<file path="src/rtl/nbj_correct_sender.sv">
// Clocked two-phase (toggle) sender for the 37-bit branch-correction packet, fed from a small FIFO.
// Optional flush port enabled by defining NBJ_CORRECT_SENDER_FLUSH_EN.
module nbj_correct_sender #(
  parameter int DEPTH       = 4,
  parameter int SYNC_STAGES = 2
) (
  input  logic        clk,
  input  logic        rst,
  input  logic        i_valid,
  output logic        o_ready,
  input  logic        i_record_only,
  input  logic        i_type,
  input  logic [2:0]  i_index_3,
  input  logic [31:0] i_pc_32,
  output logic        o_drive,
  output logic [36:0] o_data_37,
  input  logic        i_free,
`ifdef NBJ_CORRECT_SENDER_FLUSH_EN
  input  logic        i_flush,
`endif
  output logic        o_busy
);

  localparam int AW = $clog2(DEPTH);
  localparam int CW = AW + 1;

  typedef enum logic [1:0] {
    S_IDLE  = 2'd0,
    S_SETUP = 2'd1,
    S_WAIT  = 2'd2
  } state_t;

  logic [36:0]            r_mem [DEPTH];
  logic [AW-1:0]          r_wr_ptr;
  logic [AW-1:0]          r_rd_ptr;
  logic [CW-1:0]          r_count;
  logic [SYNC_STAGES-1:0] r_sync;
  logic                   r_free_seen;
  logic                   r_drive;
  logic [36:0]            r_data;
  state_t                 r_state;

  logic        w_flush;
  logic        w_push;
  logic        w_pop;
  logic        w_free_s;
  logic        w_ack;
  logic [36:0] w_word;

`ifdef NBJ_CORRECT_SENDER_FLUSH_EN
  assign w_flush = i_flush;
`else
  assign w_flush = 1'b0;
`endif

  assign w_word   = {i_record_only, i_type, i_index_3, i_pc_32};
  assign o_ready  = (r_count != CW'(DEPTH));
  assign w_push   = i_valid & o_ready & ~w_flush;
  assign w_pop    = (r_state == S_IDLE) & (r_count != '0) & ~w_flush;
  assign w_free_s = r_sync[SYNC_STAGES-1];
  // Acknowledge toggles outside WAIT are protocol errors and simply not consumed.
  assign w_ack    = (r_state == S_WAIT) & (w_free_s != r_free_seen);

  assign o_drive   = r_drive;
  assign o_data_37 = r_data;
  assign o_busy    = (r_state != S_IDLE) | (r_count != '0);

  always_ff @(posedge clk) begin
    if (w_push) begin
      r_mem[r_wr_ptr] <= w_word;
    end
  end

  always_ff @(posedge clk) begin
    if (!rst || w_flush) begin
      r_wr_ptr <= '0;
      r_rd_ptr <= '0;
      r_count  <= '0;
    end else begin
      if (w_push) begin
        r_wr_ptr <= r_wr_ptr + 1'b1;
      end
      if (w_pop) begin
        r_rd_ptr <= r_rd_ptr + 1'b1;
      end
      case ({w_push, w_pop})
        2'b10:   r_count <= r_count + CW'(1);
        2'b01:   r_count <= r_count - CW'(1);
        default: r_count <= r_count;
      endcase
    end
  end

  always_ff @(posedge clk) begin
    if (!rst) begin
      r_sync <= '0;
    end else begin
      r_sync <= {r_sync[SYNC_STAGES-2:0], i_free};
    end
  end

  // Data is loaded one cycle before the drive toggle so it is settled when the receiver sees the request.
  always_ff @(posedge clk) begin
    if (!rst) begin
      r_state     <= S_IDLE;
      r_drive     <= 1'b0;
      r_data      <= '0;
      r_free_seen <= 1'b0;
    end else begin
      case (r_state)
        S_IDLE: begin
          if (w_pop) begin
            r_data  <= r_mem[r_rd_ptr];
            r_state <= S_SETUP;
          end
        end
        S_SETUP: begin
          r_drive <= ~r_drive;
          r_state <= S_WAIT;
        end
        S_WAIT: begin
          if (w_ack) begin
            r_free_seen <= w_free_s;
            r_state     <= S_IDLE;
          end
        end
        default: r_state <= S_IDLE;
      endcase
    end
  end

endmodule
</file>
<file path="config.mk">
export PLATFORM = ihp-sg13g2
export DESIGN_NAME = nbj_correct_sender
export DESIGN_NICKNAME = d
export VERILOG_FILES = /design/src/rtl/nbj_correct_sender.sv
export SDC_FILE = /design/constraint.sdc
export NUM_CORES = 1
export LEC_CHECK = 0
export BUFFER_PORTS_ARGS = -buffer_cell sg13g2_buf_2
export CORE_ASPECT_RATIO = 0.6
export CORE_MARGIN = 35
export CORE_UTILIZATION = 30
export CTS_CLUSTER_DIAMETER = 40
export DETAILED_ROUTE_END_ITERATION = 8
export PLACE_DENSITY = 0.49
export SLEW_MARGIN = 25
export SYNTH_ARGS = -nofsm -noshare
export SYNTH_HDL_FRONTEND = slang
export SYNTH_SLANG_ARGS = --single-unit
</file>
<file path="constraint.sdc">
create_clock -name clk -period 2.54 [get_ports clk]
set_input_delay 0.127 -clock clk [delete_from_list [all_inputs] [get_ports clk]]
set_output_delay 0.127 -clock clk [all_outputs]
set_load 0.02 [all_outputs]
</file>
; Word level (Yosys, flattened, before mapping)
; Memories as Yosys holds them, arrays and structs flattened. A register that Yosys moved wholly into a read port is not among the register bits.
; Cells that the tools add are included.
[word_totals]
reg_bits = 13
ram_bits = 148
inputBits = 41
output_inout_bits = 40
n_memories = 1
[classes]
n_addsub = 4
eq_ne = 8
mux = 6
bitwise_logic = 5
n_reduce_logical = 8
[memory_table]
columns = memory, words, word_bits, read_ports, rd_ports_with_merged_regs, write_ports, line_no
row1 = r_mem, 4, 37, 1, 1, 1, 33  ; logic [36:0] r_mem [DEPTH];
[op_table]
columns = cell, n
row1 = one-hot mux 2 bit (3 select lines), 1
row2 = one-hot mux 3 bit (2 select lines), 1
row3 = AND reduction 2 bit, 3
row4 = adder 2 x 1 -> 2 bit (second input constant), 2
row5 = == test 2 x 1 -> 1 bit (second input constant), 2
row6 = == test 2 bit (second input constant), 2
row7 = 2-to-1 mux 2 bit, 2
row8 = nonzero test 2 bit, 2
row9 = adder 3 x 1 -> 3 bit (second input constant), 1
row10 = bitwise AND 1 bit, 3
row11 = inequality test 3 bit (second input constant), 1
row12 = nonzero test 3 bit, 1
row13 = subtractor 3 x 1 -> 3 bit (second input constant), 1
row14 = logical NOT 2 bit, 1
row15 = 2-to-1 mux 1 bit, 2
row16 = inequality test 2 x 1 -> 1 bit (second input constant), 1
row17 = inequality test 2 bit (second input constant), 1
row18 = logical NOT 1 bit, 1
row19 = inequality test 1 bit, 1
row20 = inverter 1 bit, 1
row21 = bitwise OR 1 bit, 1

; Longest topological paths before layout
; Gate-level depths: netlist (run 1).
[depth]
word_depth = 4
mapped_depth = 8
mapped_depth_nobuf = 4

; Worst setup path before layout (run 1)
; Ideal clock, no wire load.
[synth_path]
kind = register to register
startpoint = reg r_count[0]
endpoint = mem r_mem[0][10]
arrival_time_ns = 0.988
setup_slack_ns = 1.434
path_stages_with_launch = 8
period_less_slack_ns = 1.106
path_cell_list = dfrbpq_1 > buf_16 > nand2b_2 > or2_2 > nand4_1 > buf_8 > buf_16 > mux2_1
[synth_via]
elab_chain_len = 4
[synth_lines]
columns = item, line_no
row1 = start: declaration, 36  ; logic [CW-1:0] r_count;
row2 = start signal: assignment, 87  ; 2'b10: r_count <= r_count + CW'(1);
row3 = start signal: assignment, 88  ; 2'b01: r_count <= r_count - CW'(1);
row4 = start signal: assignment, 89  ; default: r_count <= r_count;
row5 = inequality test 3 bit, 57  ; assign o_ready = (r_count != CW'(DEPTH));
row6 = named net o_ready, 10  ; output logic o_ready,
row7 = bitwise AND 1 bit, 58  ; assign w_push = i_valid & o_ready & ~w_flush;
row8 = 2-to-1 mux 1 bit, 69  ; if (w_push) begin
row9 = 2-to-1 mux 1 bit (not written as such), 70  ; r_mem[r_wr_ptr] <= w_word;
row10 = end: declaration, 33
; The timed path passes the listed nets, and every way through them passes these cells.

; Worst setup path after layout (run 1)
[layout_path]
startpoint = reg r_count[1]
endpoint = mem r_mem[0][2]
[layout_via]
elab_chain_len = 4
[layout_lines]
columns = item, line_no
row1 = inequality test 3 bit, 57
row2 = bitwise AND 1 bit, 58
row3 = 2-to-1 mux 1 bit, 69
row4 = 2-to-1 mux 1 bit (not written as such), 70
; Every way passes these cells.

==> reports/metrics.csv, run 1 <==
stage,metric,value,unit
clock_tree,postCtsSetupRepairBufs,0,
synthesis,mappedNetlistArea,16170,sq um
run_status,status,"complete, but fails checks",
setup_path,end_kind,flip-flop,
timing,finalHoldViolations,0,
clock_tree,clkSinkCount,198,
setup_path,crit_type,flip-flop to flip-flop,
setup_path,cp_max_fo,8,
timing,holdWs,0.05186,ns
pwr,leakagePower,2143,nW
timing,finalMaxSlewViolations,0,
timing,grt_setup_unrepaired,false,
clock_tree,cts_tree,done,
die,tapcells,0,
die,std_cell_rows,46,
grt,grtUsageTotal,4.100,%
routing,drt-initial-drc-count,92,
routing,wl_per_cell,31.41,um
timing,worst_slew_margin_rel,71.98,%
run_status,failed_checks,max-fanout violations,
timing,max_freq,579.7,MHz
setup_path,critical_path.slowest_cell,nand4_1,
setup_path,slowest_delay,0.59,ns
clock_tree,cts_h_tree_depth,5,
final_layout,antenna_cells_inserted,0,
die,core_region_area,52080,sq um
synthesis,syn_area_per_cell,29.19,sq um
job,drv_cap,0,
placed_design,gp_routability_congestion,0.4787,
worst_hold_path,hold_path.startpoint,i_pc_32[2],
clock_tree,post_cts.resized_instances,0,
grt,vias_in_the_first_global_route,5642,
final_layout,drive_gt1_share,17.39,%
grt,wire_length_of_the_first_global_routing_pass,42180,um
final_layout,area_overhead_vs_synth,24.30,%
setup_path,critical_path.top_delay_family,simple AND/OR/NAND/NOR gates,
synthesis,yosysTopAreaCellShare,59.99,%
routing,ant_nets,0,
setup_path,cpMostUsedCell,buf_1,
clock_tree,ctsLongestPathBuffers,3,
placed_design,detailedPlace.worstSlack,0.7034,ns
synthesis,synthesis_warnings,1,
synthesis,synth-seq-cells,198,
worst_hold_path,worst_hold_path_type,input port to flip-flop,
pwr,power_per_cell_area,581.7,nW/um^2
setup_path,rr_startpoint,r_count[1]$_SDFFE_PN0P_,
synthesis,syn_inst,554,
synthesis,synth_top_area_cell,dfrbpq_1,
grt,grt_start_max_net_pins,17,
timing,timing.final.crit_period,1.725,ns
placed_design,hpwl,21280,um
setup_path,crit_path_arrival_time,1.89,ns
grt,grt_antenna_before_repair,0,
routing,drt_drc_violations_left,0,
die,effective_utilization_at_floorplan,31.05,%
die,die_w,369.7,um
routing,dr_total_vias,4899,
clock_tree,holdBufCountCts,3,
timing,layout_worst_path_cycle_share,67.91,%
routing,wl,28370,um
placed_design,portBuffers,80,
die,ioPinCount,81,
placed_design,placed_cells,845,
timing,timing.setup.tns,0,ns
clock_tree,cts_root_buf,buf_16,
synthesis,synth_flop_cell,dfrbpq_1,
timing,actual_transition_at_the_worst_max_transition_pin,0.7026,ns
routing,vias_cell,5.425,
synthesis,synth_top_cells_by_area,"dfrbpq_1 60%, mux2_1 17%, mux4_1 8.7%, buf_16 3.9%, a21o_1 2.9%",
synthesis,netlist-cell-type-count,31,
synthesis,post_synthesis_sequential_area_ratio,59.99,%
synthesis,commonest_cells_in_the_synthesized_netlist,"198 x dfrbpq_1, 149 x mux2_1, 40 x and2_1",
clock_tree,cts_inserted_buffers,49,
pwr,peakVddDrop,6.328,mV
clock_tree,clock_edge_transition_at_the_registers_on_the_reported_setup_and_hold_paths,0.02,ns
setup_path,crit_start,r_count[1]$_SDFFE_PN0P_,
final_layout,fillerInstances,3116,
grt,globalRouteOverflowTotal,0,
timing,report.final.setup_viol,0,
die,die_h,249.8,um
setup_path,worstPathCellList,buf_1 -> or2_2 -> nand4_1 -> buf_1 -> mux2_1,
timing,drv_fanout,1,
final_layout,finalNetCount,940,
die,die_outline_area,92370,sq um
synthesis,post-synth-top-count-cell,dfrbpq_1,
timing,pnr_worst_setup_slack,0.8150,ns
clock_tree,clk-insertion-delay-late,0.29,ns
timing,finClkSkew,0.004175,ns
setup_path,critical_path_required,2.71,ns
setup_path,cp_num_buf_inv,2,
setup_path,critical_path.startpoint_type,flip-flop,
routing,drt_first_pass_iters,4,
final_layout,fin_cells,903,
sequential cells by signal, summed over array words and instances (netlist names):
signal       cells
r_wr_ptr         2
r_count          3
r_mem          148
r_rd_ptr         2
o_data_37       37
o_drive          1
r_free_seen      1
r_state          2
r_sync           2
layout make-up:
type / count / area [sq um] / share of cell area [%]
tie: 198 / 1437 / 7.149
clock inverter: 6 / 32.66 / 0.1625
multi-input combinational: 311 / 5458 / 27.15
timing repair buffer: 136 / 1217 / 6.057
sequential: 198 / 9700 / 48.26
inverter: 5 / 32.66 / 0.1625
clock buffer: 49 / 2223 / 11.06
layout by cell type, fill, tap and decap left out, drive strengths merged:
cell type	instances
nand2	3
or2	3
buf	182
xor2	4
or3	1
nand2b	3
and2	40
xnor2	3
a21o	37
a221oi	2
nor2	11
nand4	1
nor3	4
tiehi	198
a21oi	2
dlygate4sd3	3
inv	11
mux2	149
nand3	3
dfrbpq	198
o21ai	6
nor2b	2
mux4	37
metrics by stage:
stage	util [%]	cell area, sq um	total power, mW
floorplan	-	17600	7.351
global placement	34.17	17800	7.859
detailed placement	34.17	17800	7.855
CTS	38.59	20100	11.83
global route	38.59	20100	12.16
finish	38.59	20100	11.69
final timing paths:
path / to / slack [ns] / cells after the start
hold / removal: r_mem[2][2]$_DFFE_PP_ / 0.05 / 2
hold reg to reg: r_sync[1]$_SDFF_PN0_ / 0.26 / 1
setup reg to reg: r_mem[0][2]$_DFFE_PP_ / 0.82 / 5
setup / recovery: r_mem[0][2]$_DFFE_PP_ / 0.82 / 5
power breakdown:
group	internal, mW	switching, mW
registers	5.50	0.335
logic	1.18	0.758
clock network	2.80	1.12
worst register-to-register path: stages (launching register included):
cell and delay (ns):
dfrbpq_1 0.20, buf_1 0.17, or2_2 0.14, nand4_1 0.59, buf_1 0.32, mux2_1 0.19
cell families after synthesis:
| group | count (synthesis) | share of synthesized area (%) |
|---|---|---|
| flops | 198 | 59.99 |
| mux | 186 | 25.44 |
| simple gates | 71 | 4.152 |
| compound gates | 47 | 3.535 |
| buf+inv | 44 | 6.216 |
| xor+xnor | 7 | 0.6284 |
| other cells | 1 | 0.04488 |
per-layer routing:
| metal | track usage, % | up-vias | wire length (um) |
|---|---|---|---|
| Metal1 | - | 2695 | - |
| Metal2 | 8.809 | 2189 | 14200 |
| Metal3 | 7.675 | 15 | 14080 |
| Metal4 | 0 | 0 | 84 |
| Metal5 | 0 | - | 0 |
Note: power is estimated with default switching activity, not from simulation.
==> run 2: changes to the inputs <==
Clock period 2.54 ns to 1.8 ns, I/O delays scaled along.
==> reports/metrics.csv, run 2 (synthesized netlist as in run 1, its figures left out) <==
stage,metric,value,unit
grt,globalRouteOverflowTotal,0,
clock_tree,clkSinkCount,198,
worst_hold_path,hold_path.startpoint,i_valid,
setup_path,crit_start,r_count[0]$_SDFFE_PN0P_,
grt,grt_antenna_before_repair,0,
grt,vias_in_the_first_global_route,5804,
die,std_cell_rows,46,
clock_tree,cts_tree,done,
pwr,design_power_total,16.57,mW
final_layout,drive_gt1_share,16.68,%
placed_design,portBuffers,80,
setup_path,crit_type,flip-flop to flip-flop,
final_layout,finalNetCount,978,
die,ioPinCount,81,
placed_design,detailedPlace.worstSlack,0.2862,ns
routing,ant_nets,0,
run_status,status,"complete, but fails checks",
final_layout,regMostFlops,r_mem,
clock_tree,cts_h_tree_depth,5,
pwr,peakVddDrop,6.527,mV
final_layout,flip_flop_count_of_the_largest_register_after_layout,148,
routing,drt-initial-drc-count,103,
clock_tree,clock_edge_transition_at_the_registers_on_the_reported_setup_and_hold_paths,0.02,ns
die,die_w,369.7,um
final_layout,most-common-layout-cells,"198 x dfrbpq_1, 198 x tiehi, 149 x mux2_1",
timing,max_freq,674.1,MHz
placed_design,gp_routability_congestion,0.4746,
timing,finClkSkew,0.003348,ns
timing,finalMaxSlewViolations,0,
clock_tree,post_cts.resized_instances,0,
routing,wl_per_cell,30.61,um
worst_hold_path,worst_hold_path_type,input port to flip-flop,
setup_path,rr_startpoint,r_count[0]$_SDFFE_PN0P_,
setup_path,end_kind,flip-flop,
clock_tree,cts_root_buf,buf_16,
final_layout,fillerInstances,3111,
die,effective_utilization_at_floorplan,31.05,%
timing,drv_fanout,1,
clock_tree,cts_inserted_buffers,49,
die,core_region_area,52080,sq um
timing,actual_transition_at_the_worst_max_transition_pin,0.3903,ns
final_layout,antenna_cells_inserted,0,
timing,report.final.setup_viol,0,
routing,drt_drc_violations_left,0,
die,tapcells,0,
die,die_outline_area,92370,sq um
die,die_h,249.8,um
clock_tree,ctsLongestPathBuffers,3,
setup_path,critical_path.startpoint_type,flip-flop,
placed_design,hpwl,21790,um
routing,wl,28800,um
grt,grt_start_max_net_pins,17,
timing,layout_worst_path_cycle_share,82.41,%
timing,finalHoldViolations,0,
timing,holdWs,0.05477,ns
grt,wire_length_of_the_first_global_routing_pass,42930,um
routing,vias_cell,5.249,
final_layout,final_core_utilization,39.72,%
setup_path,crit_path_arrival_time,1.66,ns
setup_path,critical_path_required,1.97,ns
timing,timing.final.crit_period,1.483,ns
routing,drt_first_pass_iters,4,
job,drv_cap,0,
setup_path,cp_max_fo,7,
run_status,failed_checks,max-fanout violations,
grt,grtUsageTotal,4.166,%
routing,dr_total_vias,4939,
timing,timing.setup.tns,0,ns
timing,worst_slew_margin_rel,84.44,%
clock_tree,clk-insertion-delay-late,0.29,ns
final_layout,area_overhead_vs_synth,27.93,%
pwr,leakagePower,2112,nW
timing,pnr_worst_setup_slack,0.3165,ns
pwr,power_per_cell_area,801.2,nW/um^2
timing,grt_setup_unrepaired,false,
[run 2: cell count changes in the layout (fill, tap and decap cells not counted)]
cell           previous run  this run
dlygate4sd3_1             3        40
buf_1                    38        39
buf_4                     3         1
buf_2                    91        94
buf_8                     1         0
[run 2: final cells by class]
| type | instances | area (sq um) | share of cell area, % |
|---|---|---|---|
| clock buffers | 49 | 2223 | 10.74 |
| repair buffers | 174 | 1804 | 8.719 |
| multi-input cells | 311 | 5458 | 26.38 |
| tie cells | 198 | 1437 | 6.947 |
| clock inverters | 6 | 32.66 | 0.1579 |
| flip-flops and latches | 198 | 9700 | 46.89 |
| inverters | 5 | 32.66 | 0.1579 |
[run 2: final timing paths]
path	to	slack (ns)	cells past startpoint
max	r_mem[1][35]$_DFFE_PP_	0.32	5
min reg2reg	r_sync[1]$_SDFF_PN0_	0.26	1
min	r_count[2]$_SDFFE_PN0P_	0.05	3
max reg2reg	r_mem[1][35]$_DFFE_PP_	0.32	5
[run 2: worst max-delay path: stages (launching register included)]
cell	delay, ns
dfrbpq_1	0.24
nand2b_2	0.16
o21ai_1	0.32
nor2b_2	0.21
buf_1	0.25
mux2_1	0.18
[run 2: per-stage QoR]
stage               cells  instance area (sq um)
floorplan             751                  17600
detailed placement    846                  17780
global placement      846                  17780
global route          941                  20690
finish                941                  20690
CTS                   941                  20690
[run 2: per-layer routing]
metal | vias up | track usage [%] | wire (um)
Metal5 | - | 0 | 0
Metal4 | 0 | 0 | 8
Metal3 | 4 | 7.899 | 14480
Metal2 | 2158 | 8.823 | 14310
Metal1 | 2777 | - | -
[run 2: timing repair]
item | 4_1_cts | 5_1_grt
setup buffers | 0 | 0
hold endpoints to repair | 148 | 0
hold buffers | 40 | 0
[run 2: power by group]
| part | total [mW] | switching, mW | internal (mW) |
|---|---|---|---|
| logic | 2.80 | 1.09 | 1.70 |
| clock network | 5.54 | 1.59 | 3.95 |
| registers | 8.23 | 0.478 | 7.76 |
| total | 16.6 | 3.16 | 13.4 |
